$ cat src/rtl/mem_access_unit_if.sv
// CPU-side request/response and sram-side signals of the load/store unit.
// slave: the unit itself. master: the environment (core memory stage plus sram).
interface mem_access_unit_if #(
    parameter int ADDR_WIDTH = 16,
    parameter int DATA_WIDTH = 32
);
    logic                  cpu_req;
    logic                  cpu_ready;
    logic                  cpu_we;
    logic [1:0]            cpu_size;
    logic                  cpu_unsigned;
    logic [ADDR_WIDTH-1:0] cpu_addr;
    logic [DATA_WIDTH-1:0] cpu_wdata;
    logic [DATA_WIDTH-1:0] cpu_rdata;
    logic                  cpu_done;
    logic                  cpu_err;
    logic                  mem_en;
    logic                  mem_wr;
    logic [ADDR_WIDTH-1:0] mem_addr;
    logic [DATA_WIDTH-1:0] mem_wdata;
    logic [DATA_WIDTH-1:0] mem_rdata;

    modport slave (
        input  cpu_req, cpu_we, cpu_size, cpu_unsigned, cpu_addr, cpu_wdata, mem_rdata,
        output cpu_ready, cpu_rdata, cpu_done, cpu_err, mem_en, mem_wr, mem_addr, mem_wdata
    );

    modport master (
        output cpu_req, cpu_we, cpu_size, cpu_unsigned, cpu_addr, cpu_wdata, mem_rdata,
        input  cpu_ready, cpu_rdata, cpu_done, cpu_err, mem_en, mem_wr, mem_addr, mem_wdata
    );
endinterface

$ cat src/rtl/mem_access_unit.sv
// Load/store front end: one request at a time, aligned/extended loads,
// read-modify-write for sub-word stores, misaligned/illegal requests flagged
// without any sram access.
module mem_access_unit #(
    parameter int ADDR_WIDTH = 16,
    parameter int DATA_WIDTH = 32
) (
    input  logic               clk,
    input  logic               rst,
    mem_access_unit_if.slave   bus
);
    localparam logic [2:0] S_IDLE    = 3'd0;
    localparam logic [2:0] S_READ    = 3'd1;
    localparam logic [2:0] S_MERGE   = 3'd2;
    localparam logic [2:0] S_CAPTURE = 3'd3;
    localparam logic [2:0] S_WRITE   = 3'd4;
    localparam logic [2:0] S_DONE    = 3'd5;
    localparam logic [2:0] S_ERR     = 3'd6;

    localparam logic [1:0] SZ_BYTE = 2'd0;
    localparam logic [1:0] SZ_HALF = 2'd1;
    localparam logic [1:0] SZ_WORD = 2'd2;

    logic [2:0]            state_q, state_d;
    logic [DATA_WIDTH-1:0] rdata_q, rdata_d;
    logic [ADDR_WIDTH-1:0] addr_q, addr_d;
    logic [1:0]            size_q, size_d;
    logic                  we_q, we_d;
    logic                  uns_q, uns_d;
    logic [DATA_WIDTH-1:0] wdata_q, wdata_d;
    logic                  accept;
    logic [ADDR_WIDTH-1:0] base;

    // Misaligned half/word or the reserved size code.
    function automatic logic req_bad(input logic [1:0] size, input logic [1:0] lo);
        logic bad;
        bad = 1'b0;
        case (size)
            SZ_BYTE: bad = 1'b0;
            SZ_HALF: bad = lo[0];
            SZ_WORD: bad = (lo != 2'b00);
            default: bad = 1'b1;
        endcase
        return bad;
    endfunction

    // Pick the addressed lane out of the sram word and sign/zero extend it.
    function automatic logic [DATA_WIDTH-1:0] load_extend(
        input logic [DATA_WIDTH-1:0] word,
        input logic [1:0]            lane,
        input logic [1:0]            size,
        input logic                  uns
    );
        logic signed [7:0]            b;
        logic signed [15:0]           h;
        logic signed [DATA_WIDTH-1:0] s;
        logic [DATA_WIDTH-1:0]        r;
        b = word[{lane, 3'b000} +: 8];
        h = word[{lane[1], 4'b0000} +: 16];
        s = '0;
        r = word;
        case (size)
            SZ_BYTE: begin
                s = b;
                r = uns ? {{(DATA_WIDTH-8){1'b0}}, b} : s;
            end
            SZ_HALF: begin
                s = h;
                r = uns ? {{(DATA_WIDTH-16){1'b0}}, h} : s;
            end
            default: r = word;
        endcase
        return r;
    endfunction

    // Replace the target lane of the old sram word with the low store bits.
    function automatic logic [DATA_WIDTH-1:0] store_merge(
        input logic [DATA_WIDTH-1:0] word,
        input logic [DATA_WIDTH-1:0] wdata,
        input logic [1:0]            lane,
        input logic [1:0]            size
    );
        logic [DATA_WIDTH-1:0] m;
        m = word;
        case (size)
            SZ_BYTE: m[{lane, 3'b000} +: 8]    = wdata[7:0];
            SZ_HALF: m[{lane[1], 4'b0000} +: 16] = wdata[15:0];
            default: m = wdata;
        endcase
        return m;
    endfunction

    assign accept = bus.cpu_req & (state_q == S_IDLE);
    assign base   = {addr_q[ADDR_WIDTH-1:2], 2'b00};

    // Next state and load-result register update.
    always_comb begin
        state_d = state_q;
        rdata_d = rdata_q;
        case (state_q)
            S_IDLE: begin
                if (accept) begin
                    if (req_bad(bus.cpu_size, bus.cpu_addr[1:0])) begin
                        state_d = S_ERR;
                        rdata_d = '0;
                    end else if (!bus.cpu_we) begin
                        state_d = S_READ;
                    end else if (bus.cpu_size == SZ_WORD) begin
                        state_d = S_WRITE;
                    end else begin
                        state_d = S_READ;
                    end
                end
            end
            S_READ:    state_d = we_q ? S_MERGE : S_CAPTURE;
            S_CAPTURE: begin
                rdata_d = load_extend(bus.mem_rdata, addr_q[1:0], size_q, uns_q);
                state_d = S_DONE;
            end
            S_MERGE:   state_d = S_DONE;
            S_WRITE:   state_d = S_DONE;
            S_DONE:    state_d = S_IDLE;
            S_ERR:     state_d = S_IDLE;
            default:   state_d = S_IDLE;
        endcase
    end

    // Request fields are latched only on acceptance and held for the whole access.
    always_comb begin
        addr_d  = addr_q;
        size_d  = size_q;
        we_d    = we_q;
        uns_d   = uns_q;
        wdata_d = wdata_q;
        if (accept) begin
            addr_d  = bus.cpu_addr;
            size_d  = bus.cpu_size;
            we_d    = bus.cpu_we;
            uns_d   = bus.cpu_unsigned;
            wdata_d = bus.cpu_wdata;
        end
    end

    // Control state and the visible load result, cleared by async reset.
    always_ff @(posedge clk or negedge rst) begin
        if (!rst) begin
            state_q <= S_IDLE;
            rdata_q <= '0;
        end else begin
            state_q <= state_d;
            rdata_q <= rdata_d;
        end
    end

    // Captured request fields; only meaningful after an accept, so no reset.
    always_ff @(posedge clk) begin
        addr_q  <= addr_d;
        size_q  <= size_d;
        we_q    <= we_d;
        uns_q   <= uns_d;
        wdata_q <= wdata_d;
    end

    // Outputs decoded from state so sram strobes drop as soon as reset asserts.
    always_comb begin
        bus.cpu_ready = (state_q == S_IDLE);
        bus.cpu_done  = (state_q == S_DONE) | (state_q == S_ERR);
        bus.cpu_err   = (state_q == S_ERR);
        bus.cpu_rdata = rdata_q;
        bus.mem_en    = (state_q == S_READ) | (state_q == S_MERGE) | (state_q == S_WRITE);
        bus.mem_wr    = (state_q == S_MERGE) | (state_q == S_WRITE);
        bus.mem_addr  = bus.mem_en ? base : '0;
        bus.mem_wdata = '0;
        if (state_q == S_MERGE) begin
            bus.mem_wdata = store_merge(bus.mem_rdata, wdata_q, addr_q[1:0], size_q);
        end else if (state_q == S_WRITE) begin
            bus.mem_wdata = wdata_q;
        end
    end
endmodule
$ cat src/flat_wrapper.sv
// flat-port wrapper written by rule: the top's interface ports become plain ports
module mem_access_unit_flat 
#(
    parameter int ADDR_WIDTH = 16,
    parameter int DATA_WIDTH = 32
)
  (clk, rst, bus_cpu_req, bus_cpu_we, bus_cpu_size, bus_cpu_unsigned, bus_cpu_addr, bus_cpu_wdata, bus_mem_rdata, bus_cpu_ready, bus_cpu_rdata, bus_cpu_done, bus_cpu_err, bus_mem_en, bus_mem_wr, bus_mem_addr, bus_mem_wdata);
  mem_access_unit_if #(.ADDR_WIDTH(ADDR_WIDTH), .DATA_WIDTH(DATA_WIDTH)) bus_i ();
  input  logic clk;
  input  logic rst;
  input wire logic [$bits(bus_i.cpu_req)-1:0] bus_cpu_req;
  input wire logic [$bits(bus_i.cpu_we)-1:0] bus_cpu_we;
  input wire logic [$bits(bus_i.cpu_size)-1:0] bus_cpu_size;
  input wire logic [$bits(bus_i.cpu_unsigned)-1:0] bus_cpu_unsigned;
  input wire logic [$bits(bus_i.cpu_addr)-1:0] bus_cpu_addr;
  input wire logic [$bits(bus_i.cpu_wdata)-1:0] bus_cpu_wdata;
  input wire logic [$bits(bus_i.mem_rdata)-1:0] bus_mem_rdata;
  output wire logic [$bits(bus_i.cpu_ready)-1:0] bus_cpu_ready;
  output wire logic [$bits(bus_i.cpu_rdata)-1:0] bus_cpu_rdata;
  output wire logic [$bits(bus_i.cpu_done)-1:0] bus_cpu_done;
  output wire logic [$bits(bus_i.cpu_err)-1:0] bus_cpu_err;
  output wire logic [$bits(bus_i.mem_en)-1:0] bus_mem_en;
  output wire logic [$bits(bus_i.mem_wr)-1:0] bus_mem_wr;
  output wire logic [$bits(bus_i.mem_addr)-1:0] bus_mem_addr;
  output wire logic [$bits(bus_i.mem_wdata)-1:0] bus_mem_wdata;
  assign bus_i.cpu_req = bus_cpu_req;
  assign bus_i.cpu_we = bus_cpu_we;
  assign bus_i.cpu_size = bus_cpu_size;
  assign bus_i.cpu_unsigned = bus_cpu_unsigned;
  assign bus_i.cpu_addr = bus_cpu_addr;
  assign bus_i.cpu_wdata = bus_cpu_wdata;
  assign bus_i.mem_rdata = bus_mem_rdata;
  assign bus_cpu_ready = bus_i.cpu_ready;
  assign bus_cpu_rdata = bus_i.cpu_rdata;
  assign bus_cpu_done = bus_i.cpu_done;
  assign bus_cpu_err = bus_i.cpu_err;
  assign bus_mem_en = bus_i.mem_en;
  assign bus_mem_wr = bus_i.mem_wr;
  assign bus_mem_addr = bus_i.mem_addr;
  assign bus_mem_wdata = bus_i.mem_wdata;
  mem_access_unit #(.ADDR_WIDTH(ADDR_WIDTH), .DATA_WIDTH(DATA_WIDTH)) u_core (.clk(clk), .rst(rst), .bus(bus_i));
endmodule
$ cat config.mk
export PLATFORM = ihp-sg13g2
export DESIGN_NAME = mem_access_unit_flat
export DESIGN_NICKNAME = d
export VERILOG_FILES = /design/src/rtl/mem_access_unit_if.sv /design/src/rtl/mem_access_unit.sv /design/src/flat_wrapper.sv
export SDC_FILE = /design/constraint.sdc
export NUM_CORES = 1
export LEC_CHECK = 0
export BUFFER_PORTS_ARGS = -buffer_cell sg13g2_buf_2
export CAP_MARGIN = 15
export CORE_ASPECT_RATIO = 1.75
export CORE_UTILIZATION = 45
export CTS_CLUSTER_DIAMETER = 120
export DETAILED_ROUTE_END_ITERATION = 10
export PLACE_DENSITY = 0.72
export SLEW_MARGIN = 30
export SYNTH_ARGS = -nofsm -noshare
export SYNTH_HDL_FRONTEND = slang
export SYNTH_SLANG_ARGS = --single-unit
$ cat constraint.sdc
create_clock -name clk -period 1.15 [get_ports clk]
set_input_delay 0.0575 -clock clk [delete_from_list [all_inputs] [get_ports clk]]
set_output_delay 0.0575 -clock clk [all_outputs]
set_load 0.05 [all_outputs]
==> impl_metrics.env, run 1 <==
export IMPL_drive_gt1_share_pct=31.2
export IMPL_timing_slew_headroom_pct=90.6
export IMPL_synth_area_um2=9390
export IMPL_rsz0062_at_grt="yes"
export IMPL_ys_seq_area_share_pct=45.4
export IMPL_grt_overflow_total=0
export IMPL_yosysUniqueCellTypes=37
export IMPL_die_y_um=226
export IMPL_leakagePower_nw=525
export IMPL_clk_pin_slew_worst_paths_ns=0.03
export IMPL_yosysWarningCount=1
export IMPL_postRouteAntennaNets=0
export IMPL_ios=172
export IMPL_first_iter_violations=472
export IMPL_clk_latency_ns=0.30
export IMPL_cts_tree="done"
export IMPL_hpwl_um=21600
export IMPL_period_share_pct=125
export IMPL_clock_sinks=87
export IMPL_p_seq_share_pct=33.9
export IMPL_p_comb_share_pct=50.8
export IMPL_setup_viol=86
export IMPL_required_ns=1.09
export IMPL_worstSetupEndpointType="output port"
export IMPL_wl_metal4_um=2420
export IMPL_cts_root_buf="buf_8"
export IMPL_fmax_mhz=697
export IMPL_hold_viol=0
export IMPL_power_switching_mw=7.29
export IMPL_worstMarginPinSlew_ns=0.235
export IMPL_min_path_type="input port to flip-flop"
export IMPL_final_util_pct=70.9
export IMPL_wl_metal3_um=11200
export IMPL_clkPwrFrac_pct=15.3
export IMPL_violations="max-fanout violations, negative setup slack"
export IMPL_grt_usage_pct=11.6
export IMPL_cts_buffers=17
export IMPL_core_area_um2=20500
export IMPL_port_buffers=169
export IMPL_routedWlPerCell_um=30.2
export IMPL_start_util_pct=45.8
export IMPL_wirelength_metal2_um=14600
export IMPL_antenna_found_initial=0
export IMPL_n_tap_cell=0
export IMPL_crit_fanout=7
export IMPL_ys_flop_type="dfrbpq_1"
export IMPL_wl_um=28200
export IMPL_crit_type="flip-flop to output port"
export IMPL_arrival_ns=1.38
export IMPL_final_cell_mix="buf_2, o21ai_1, dfrbpq_1"
export IMPL_ir_drop_mv=19.5
export IMPL_final_max_slew_viol_count=0
export IMPL_total_power_mw=20.2
export IMPL_nets=1016
export IMPL_post_route_cell_area_um2=14500
export IMPL_viasPerCell=6.06
export IMPL_grt_pass1_wl_um=41000
export IMPL_synth_cells=560
export IMPL_period_minus_slack_ns=1.43
export IMPL_clock_skew_ns=0.00762
export IMPL_cts_buffer_depth=2
export IMPL_die_width_um=144
export IMPL_preCtsSetupSlack_ns=-0.0589
export IMPL_worst_setup_path_start_kind="flip-flop"
export IMPL_layout_commonest_cell="buf_2"
export IMPL_status="complete, but fails checks"
export IMPL_dp_cells=820
export IMPL_htree_num_levels=4
export IMPL_fin_cells=936
export IMPL_swShare_pct=36.1
export IMPL_die_area_um2=32600
export IMPL_rows=50
export IMPL_fin_ws_ns=-0.284
export IMPL_dpl_instance_area_um2=11600
export IMPL_grt_max_degree=17
export IMPL_intPower_mw=12.9
export IMPL_first_pass_iters=5
export IMPL_drv_fanout=1
export IMPL_num_vias=5674
export IMPL_grt_pass1_vias=5403
export IMPL_antennaDiodeCount=0
export IMPL_drc=0
export IMPL_syn_avg_cell_area_um2=16.8
export IMPL_syn_to_final_growth_pct=54.8
export IMPL_maxCapViolations=0
export IMPL_globalplace_congestion=0.578
export IMPL_power_density_nw_per_um2=1390
export IMPL_ys_ff_latch=87
-- synthesized netlist by cell type, types with 2 or more instances --
| cell | count | area, um2 |
|---|---|---|
| dfrbpq_1 | 87 | 4260 |
| o21ai_1 | 86 | 780 |
| mux2_1 | 67 | 1220 |
| a22oi_1 | 40 | 434 |
| inv_1 | 38 | 207 |
| and2_1 | 35 | 318 |
| nand2_1 | 25 | 181 |
| nand2b_1 | 24 | 218 |
| buf_2 | 21 | 191 |
| buf_1 | 15 | 109 |
| a21oi_1 | 14 | 127 |
| nand3_1 | 14 | 127 |
| nand3b_1 | 14 | 178 |
| buf_4 | 12 | 174 |
| a21o_1 | 10 | 127 |
| and4_1 | 9 | 131 |
| nor2b_1 | 8 | 72.6 |
| nor2_1 | 7 | 50.8 |
| a221oi_1 | 6 | 87.1 |
| nor3_1 | 5 | 45.4 |
| buf_8 | 4 | 94.3 |
| a21oi_2 | 2 | 29.0 |
| nor2_2 | 2 | 21.8 |
| nor3_2 | 2 | 32.7 |
-- metrics by stage --
stage          setup TNS [ns]  hold slack (ns)
2_1_floorplan           -6.81            0.155
3_3_place_gp                0            0.250
3_5_place_dp           -0.246            0.250
4_1_cts                 -9.05          0.00797
5_1_grt                -18.18           0.0106
6_report                -8.91           0.0190
-- final timing paths --
path	start	to	slack, ns	depth (start not counted)
setup / recovery	u_core.state_q[2]	bus_mem_wdata[5]	-0.28	8
hold / removal	bus_mem_rdata[24]	u_core.bus.cpu_rdata[24]	0.02	3
setup reg to reg	u_core.state_q[1]	u_core.bus.cpu_rdata[26]	-0.05	8
hold reg to reg	u_core.bus.cpu_rdata[20]	u_core.bus.cpu_rdata[20]	0.29	2
max in group asynchronous	rst	u_core.bus.cpu_rdata[28]	0.42	4
min in group asynchronous	rst	u_core.bus.cpu_rdata[4]	0.35	2
-- layout make-up --
type	count	area, um2
Fill cell	906	5970
Timing Repair Buffer	350	4440
Multi-Input combinational cell	381	4420
Sequential cell	87	4270
Clock buffer	17	749
Tie cell	54	392
Inverter	38	207
Clock inverter	9	49.0
-- power groups by stage --
stage	Clock, mW	Sequential, mW	Combinational [mW]
after global placement	0	6.79	8.28
final	3.09	6.84	10.3
after global routing	3.25	6.97	10.8
after CTS	3.13	6.82	9.67
after detailed placement	0	6.86	8.45
after floorplan	0	7.27	5.54
-- sequential cells by signal, indices dropped and copies added (netlist names) --
register	cells
u_core.bus.cpu_rdata	32
u_core.wdata_q	32
u_core.addr_q	16
u_core.state_q	3
u_core.size_q	2
u_core.uns_q	1
u_core.we_q	1
-- metal layers --
metal	track usage, %	vias to the layer above	share of wire, %
Metal2	31.7	2639	52
Metal4	1.27	8	8.6
Metal3	15.6	297	39
Metal1	-	2730	-
Metal5	0	-	0.17
-- kinds of logic (layout without fill, tap and decap cells) --
kind of cell / count (synthesis) / in the layout / share of synthesized area, %
other: 2 / 54 / 0.155
and+or+nand+nor: 153 / 153 / 15.8
AOI/OAI and AO/OA: 158 / 158 / 16.9
xor gates and xnor gates: 2 / 2 / 0.309
DFF: 87 / 87 / 45.4
buffers and inverters: 90 / 414 / 8.26
muxes: 68 / 68 / 13.2
-- critical path: stages, from the launching register on --
cell	delay (ns)
dfrbpq_2	0.20
buf_2	0.09
nand2b_2	0.07
buf_2	0.10
nor2_2	0.09
a21oi_2	0.09
buf_1	0.10
o21ai_1	0.15
buf_4	0.19
-- what timing repair did --
item	CTS	global route
resized for setup	115	43
hold buffers	62	0
setup endpoints to repair	84	133
hold endpoints to repair	63	0
setup buffers	14	16
pin swaps	22	17
No activity file was read; power rests on OpenSTA's default activity.
==> run 2, diff against run 1 <==
--- a/config.mk
+++ b/config.mk
@@ -7,11 +7,13 @@
 export LEC_CHECK = 0
 export BUFFER_PORTS_ARGS = -buffer_cell sg13g2_buf_2
 export CAP_MARGIN = 15
+export CELL_PAD_IN_SITES_DETAIL_PLACEMENT = 2
+export CELL_PAD_IN_SITES_GLOBAL_PLACEMENT = 2
 export CORE_ASPECT_RATIO = 1.75
-export CORE_UTILIZATION = 45
+export CORE_UTILIZATION = 31
 export CTS_CLUSTER_DIAMETER = 120
 export DETAILED_ROUTE_END_ITERATION = 10
-export PLACE_DENSITY = 0.72
+export PLACE_DENSITY = 0.77
 export SLEW_MARGIN = 30
 export SYNTH_ARGS = -nofsm -noshare
 export SYNTH_HDL_FRONTEND = slang
==> run 2 against run 1 <==
  * The flow still finishes with violations (max-fanout violations, negative setup slack)
  * Global-route usage is 0.67 points lower
  * Die area is 36% higher
  * Sequential share of layout area is 1.1 points lower
  * Hold slack better by 0.019 ns
  * Critical endpoint is now bus_mem_wdata[30]
  * Flip-flop and latch count stayed put
  * Critical path type unchanged
  * Maximum frequency is 0.63% lower
  * Count of clock-buffer cells in the layout stayed put
  * Combinational power is 14% higher
  * Clock skew is 0.00052 ns lower
  * Critical path depth is 1 lower
  * Total power is 7.7% higher
  * First-iteration DRC count is 15% lower
==> impl_metrics.env, run 2 (synthesized netlist as in run 1, its figures left out) <==
export IMPL_rsz0062_at_grt="yes"
export IMPL_leakagePower_nw=1050
export IMPL_crit_type="flip-flop to output port"
export IMPL_grt_pass1_wl_um=51500
export IMPL_crit_path_top_delay_cell="nor4_2"
export IMPL_dpl_instance_area_um2=11700
export IMPL_drive_gt1_share_pct=32.6
export IMPL_cp_top_family="simple AND/OR/NAND/NOR gates"
export IMPL_core_area_um2=29700
export IMPL_final_cell_mix="buf_2, o21ai_1, dfrbpq_1"
export IMPL_worstSetupEndpointType="output port"
export IMPL_cp_num_buf_inv=3
export IMPL_grt_overflow_total=0
export IMPL_num_vias=5777
export IMPL_cpPeakStageDelay_ns=0.23
export IMPL_grt_usage_pct=10.9
export IMPL_hold_viol=0
export IMPL_setup_viol=123
export IMPL_syn_to_final_growth_pct=61.2
export IMPL_clk_latency_ns=0.30
export IMPL_violations="max-fanout violations, negative setup slack"
export IMPL_cts_buffers=17
export IMPL_drc=0
export IMPL_hpwl_um=25700
export IMPL_clock_skew_ns=0.00710
export IMPL_required_ns=1.09
export IMPL_start_util_pct=31.6
export IMPL_status="complete, but fails checks"
export IMPL_postRouteAntennaNets=0
export IMPL_globalplace_congestion=0.578
export IMPL_antenna_found_initial=0
export IMPL_cts_buffer_depth=2
export IMPL_wl_um=36300
export IMPL_ios=172
export IMPL_cpMostUsedCell="buf_8"
export IMPL_maxCapViolations=0
export IMPL_clock_sinks=87
export IMPL_die_width_um=167
export IMPL_path_cells="nand2b_2, buf_2, nor4_2, buf_8, nand2b_1, nand2_2, buf_8"
export IMPL_n_tap_cell=0
export IMPL_total_power_mw=21.7
export IMPL_port_buffers=169
export IMPL_first_pass_iters=4
export IMPL_post_route_cell_area_um2=15100
export IMPL_grt_pass1_vias=6115
export IMPL_die_area_um2=44200
export IMPL_worst_setup_path_start_kind="flip-flop"
export IMPL_final_util_pct=50.9
export IMPL_drv_fanout=1
export IMPL_worstMarginPinSlew_ns=0.257
export IMPL_preCtsSetupSlack_ns=-0.114
export IMPL_arrival_ns=1.39
export IMPL_layout_commonest_cell="buf_2"
export IMPL_min_path_type="input port to flip-flop"
export IMPL_grt_max_degree=17
export IMPL_antennaDiodeCount=0
export IMPL_nets=1036
export IMPL_timing_slew_headroom_pct=89.7
export IMPL_routedWlPerCell_um=38.0
export IMPL_clk_pin_slew_worst_paths_ns=0.03
export IMPL_viasPerCell=6.04
export IMPL_final_max_slew_viol_count=0
export IMPL_crit_fanout=8
export IMPL_htree_num_levels=4
export IMPL_period_share_pct=125
export IMPL_cts_tree="done"
export IMPL_fmax_mhz=693
export IMPL_first_iter_violations=401
export IMPL_power_density_nw_per_um2=1440
export IMPL_ir_drop_mv=20.1
export IMPL_rows=60
export IMPL_cts_root_buf="buf_8"
export IMPL_period_minus_slack_ns=1.44
export IMPL_die_y_um=265
export IMPL_fin_ws_ns=-0.293
export IMPL_tns_ns=-17.47
-- run 2: cell count changes in the layout (fill, tap and decap cells not counted), sizes merged --
cell         before  now
buf             305  324
dlygate4sd3      62   63
-- run 2: through the flow --
step	hold slack (ns)	cells
2_1_floorplan	0.155	612
3_3_place_gp	0.251	825
3_5_place_dp	0.254	825
4_1_cts	0.00941	947
5_1_grt	0.0348	956
6_report	0.0375	956
-- run 2: routing by layer --
metal | up-vias | track usage (%) | routed length (um) | share of wire, %
Metal1 | 2780 | - | - | -
Metal2 | 2839 | 31.0 | 21200 | 58
Metal3 | 158 | 14.3 | 13700 | 38
Metal4 | 0 | 0.606 | 1440 | 4.0
Metal5 | - | 0 | 0 | 0
-- run 2: worst paths after layout --
path                                     startpoint                       end  slack, ns  depth (start not counted)
max reg2reg                       u_core.state_q[1]  u_core.bus.cpu_rdata[22]      -0.18                          8
min                                     bus_cpu_req         u_core.state_q[2]       0.04                          3
min in group asynchronous                       rst  u_core.bus.cpu_rdata[22]       0.37                          2
min reg2reg                u_core.bus.cpu_rdata[23]  u_core.bus.cpu_rdata[23]       0.31                          2
max in group asynchronous                       rst         u_core.state_q[1]       0.42                          4
max                               u_core.state_q[2]         bus_mem_wdata[30]      -0.29                          7
-- run 2: cell type report --
cell class	instances	area, um2
inverter	38	207
sequential	87	4270
clock inverter	9	49.0
fill	1833	14600
tie	54	392
timing repair buffer	370	5030
multi-input combinational	381	4430
clock buffer	17	749
-- run 2: worst min-delay path: cells and delay by family --
kind	cells	cell delay, ns
AOI/OAI and AO/OA	1	0.09
buffers and inverters	2	0.15
-- run 2: power breakdown --
group | total, mW | switching [mW] | internal (mW)
sequential | 6.92 | 0.797 | 6.13
clock | 3.15 | 1.05 | 2.11
combinational | 11.7 | 6.19 | 5.47
-- run 2: repair_timing --
action	in CTS	in global routing
hold endpoints to repair	65	1
endpoints found under the setup margin	92	136
resized for setup	136	54
hold buffers	62	1
setup buffers	35	14
pin swaps	19	20
==> run 3, diff against run 2 <==
--- a/config.mk
+++ b/config.mk
@@ -11,9 +11,10 @@
 export CELL_PAD_IN_SITES_GLOBAL_PLACEMENT = 2
 export CORE_ASPECT_RATIO = 1.75
 export CORE_UTILIZATION = 31
+export CTS_BUF_LIST = sg13g2_buf_2
 export CTS_CLUSTER_DIAMETER = 120
 export DETAILED_ROUTE_END_ITERATION = 10
-export PLACE_DENSITY = 0.77
+export PLACE_DENSITY = 0.82
 export SLEW_MARGIN = 30
 export SYNTH_ARGS = -nofsm -noshare
 export SYNTH_HDL_FRONTEND = slang
==> run 3 against run 2 <==
  * The run still ends with max-fanout violations, negative setup slack unresolved
  * Count of clock-buffer cells in the layout unchanged
  * Sequential power down 0.6%
  * First-iteration DRC count grew 31%
  * Global-route usage decreased by 0.054 points
  * Die area did not move
  * Flip-flop and latch count did not move
  * Cell count rose by 3.3%
  * Register-to-register slack barely moved
  * Non-clock buffer count increased by 32
  * Largest cell class unchanged
  * Critical path type unchanged
  * Setup slack got worse by 0.15 ns
==> impl_metrics.env, run 3 (synthesized netlist as in run 1, its figures left out) <==
export IMPL_status="complete, but fails checks"
export IMPL_violations="max-fanout violations, negative setup slack"
export IMPL_p_seq_share_pct=33.3
export IMPL_num_vias=6263
export IMPL_grt_usage_pct=10.8
export IMPL_htree_num_levels=4
export IMPL_wl_metal4_um=2100
export IMPL_min_path_cells=3
export IMPL_swShare_pct=39.8
export IMPL_p_comb_share_pct=61.2
export IMPL_antennaDiodeCount=0
export IMPL_fin_ws_ns=-0.444
export IMPL_port_buffers=169
export IMPL_rsz0062_at_grt="yes"
export IMPL_min_path_type="input port to flip-flop"
export IMPL_timing_slew_headroom_pct=89.4
export IMPL_worst_setup_path_start_kind="flip-flop"
export IMPL_wirelength_metal2_um=23400
export IMPL_nets=1068
export IMPL_globalplace_congestion=0.569
export IMPL_grt_overflow_total=0
export IMPL_ir_drop_mv=20.3
export IMPL_maxCapViolations=0
export IMPL_grt_pass1_wl_um=51800
export IMPL_fmax_mhz=627
export IMPL_clk_latency_ns=0.38
export IMPL_fin_cells=988
export IMPL_drc=0
export IMPL_worstSetupEndpointType="output port"
export IMPL_ios=172
export IMPL_viasPerCell=6.34
export IMPL_required_ns=1.09
export IMPL_drive_gt1_share_pct=33.5
export IMPL_r2r_start="u_core.state_q[1]"
export IMPL_cts_tree="done"
export IMPL_first_pass_iters=5
export IMPL_clk_pin_slew_worst_paths_ns=0.09
export IMPL_crit_fanout=5
export IMPL_clkPwrFrac_pct=5.6
export IMPL_dp_cells=834
export IMPL_grt_max_degree=17
export IMPL_n_tap_cell=0
export IMPL_hpwl_um=25600
export IMPL_routedWlPerCell_um=40.9
export IMPL_final_cell_mix="buf_2, o21ai_1, dfrbpq_1"
export IMPL_r2r_end="u_core.bus.cpu_rdata[25]"
export IMPL_grt_pass1_vias=6258
export IMPL_period_minus_slack_ns=1.59
export IMPL_crit_type="flip-flop to output port"
export IMPL_power_density_nw_per_um2=1360
export IMPL_cts_buffer_depth=2
export IMPL_leakagePower_nw=1040
export IMPL_intPower_mw=12.4
export IMPL_drv_fanout=1
export IMPL_hold_path_end="u_core.bus.cpu_rdata[4]"
export IMPL_r2r_cells=9
export IMPL_power_switching_mw=8.23
export IMPL_cts_root_buf="buf_2"
export IMPL_syn_to_final_growth_pct=61.8
export IMPL_die_area_um2=44200
export IMPL_period_share_pct=139
export IMPL_rrSetupSlack_ns=-0.17
export IMPL_clock_sinks=87
export IMPL_wl_um=40400
export IMPL_wl_metal3_um=14900
export IMPL_start_util_pct=31.6
export IMPL_postRouteAntennaNets=0
export IMPL_rows=60
export IMPL_core_area_um2=29700
export IMPL_hold_viol=0
export IMPL_setup_viol=135
export IMPL_arrival_ns=1.54
export IMPL_preCtsSetupSlack_ns=-0.0710
export IMPL_worstMarginPinSlew_ns=0.266
export IMPL_cts_buffers=17
export IMPL_antenna_found_initial=0
export IMPL_die_y_um=265
export IMPL_clock_skew_ns=0.0340
export IMPL_layout_commonest_cell="buf_2"
export IMPL_first_iter_violations=524
export IMPL_die_width_um=167
export IMPL_final_max_slew_viol_count=0
export IMPL_min_delay_start="bus_mem_rdata[4]"
-- run 3: routing by layer --
metal	vias to the layer above	track usage (%)	part of all wire, %
Metal5	-	0	0
Metal4	0	1.05	5.2
Metal3	261	14.2	37
Metal2	3165	30.4	58
Metal1	2837	-	-
-- run 3: how the worst max path moves through the flow --
stage                     cells past startpoint                       end  slack (ns)              start
after floorplan                               7  u_core.bus.cpu_rdata[22]       -0.21  u_core.state_q[1]
after global placement                        6   u_core.bus.cpu_rdata[5]       -0.04   u_core.size_q[0]
after detailed placement                      6        u_core.wdata_q[20]       -0.07  u_core.state_q[2]
after CTS                                     6          bus_mem_wdata[4]       -0.36  u_core.state_q[2]
after global routing                          6         bus_mem_wdata[13]       -0.58  u_core.state_q[2]
final                                         6         bus_mem_wdata[13]       -0.44  u_core.state_q[2]
-- run 3: worst max-delay path, cell delays in order, from the launching register on --
cell	delay, ns
dfrbpq_2	0.25
buf_1	0.11
nand2b_2	0.11
a21o_2	0.24
buf_2	0.13
o21ai_1	0.15
buf_4	0.18
-- run 3: stage by stage --
step                      util, %  hold slack, ns  setup TNS (ns)  total power, mW  area [um2]
after CTS                    48.1          0.0248          -19.40             18.8       14300
after global routing         51.1         -0.0157          -39.87             21.5       15200
after global placement       39.5           0.250          -0.342             15.5       11800
final                        51.1          0.0531          -27.19             20.7       15200
after floorplan                 -           0.155           -6.81             12.8        9810
after detailed placement     39.6           0.253           -2.15             15.8       11800
-- run 3: what timing repair did --
item | in CTS | in global routing
endpoints found under the setup margin | 81 | 130
gates resized for setup | 143 | 92
setup buffers | 38 | 30
pin swaps | 53 | 26
hold buffers | 73 | 0
hold endpoints to repair | 75 | 0
-- run 3: area by class of cell --
| type | instances | area (um2) |
|---|---|---|
| fill | 1840 | 14500 |
| inverter | 38 | 209 |
| tie | 54 | 392 |
| clock buffer | 17 | 154 |
| timing repair buffer | 402 | 5650 |
| sequential | 87 | 4270 |
| multi-input combinational | 381 | 4450 |
| clock inverter | 9 | 49.0 |
-- run 3: power groups by stage --
stage	registers [mW]	logic (mW)	clock network, mW
finish	6.88	12.7	1.15
detailed placement	6.87	8.95	0
global placement	6.81	8.69	0
floorplan	7.27	5.54	0
CTS	6.78	10.9	1.10
global route	7.00	13.2	1.28
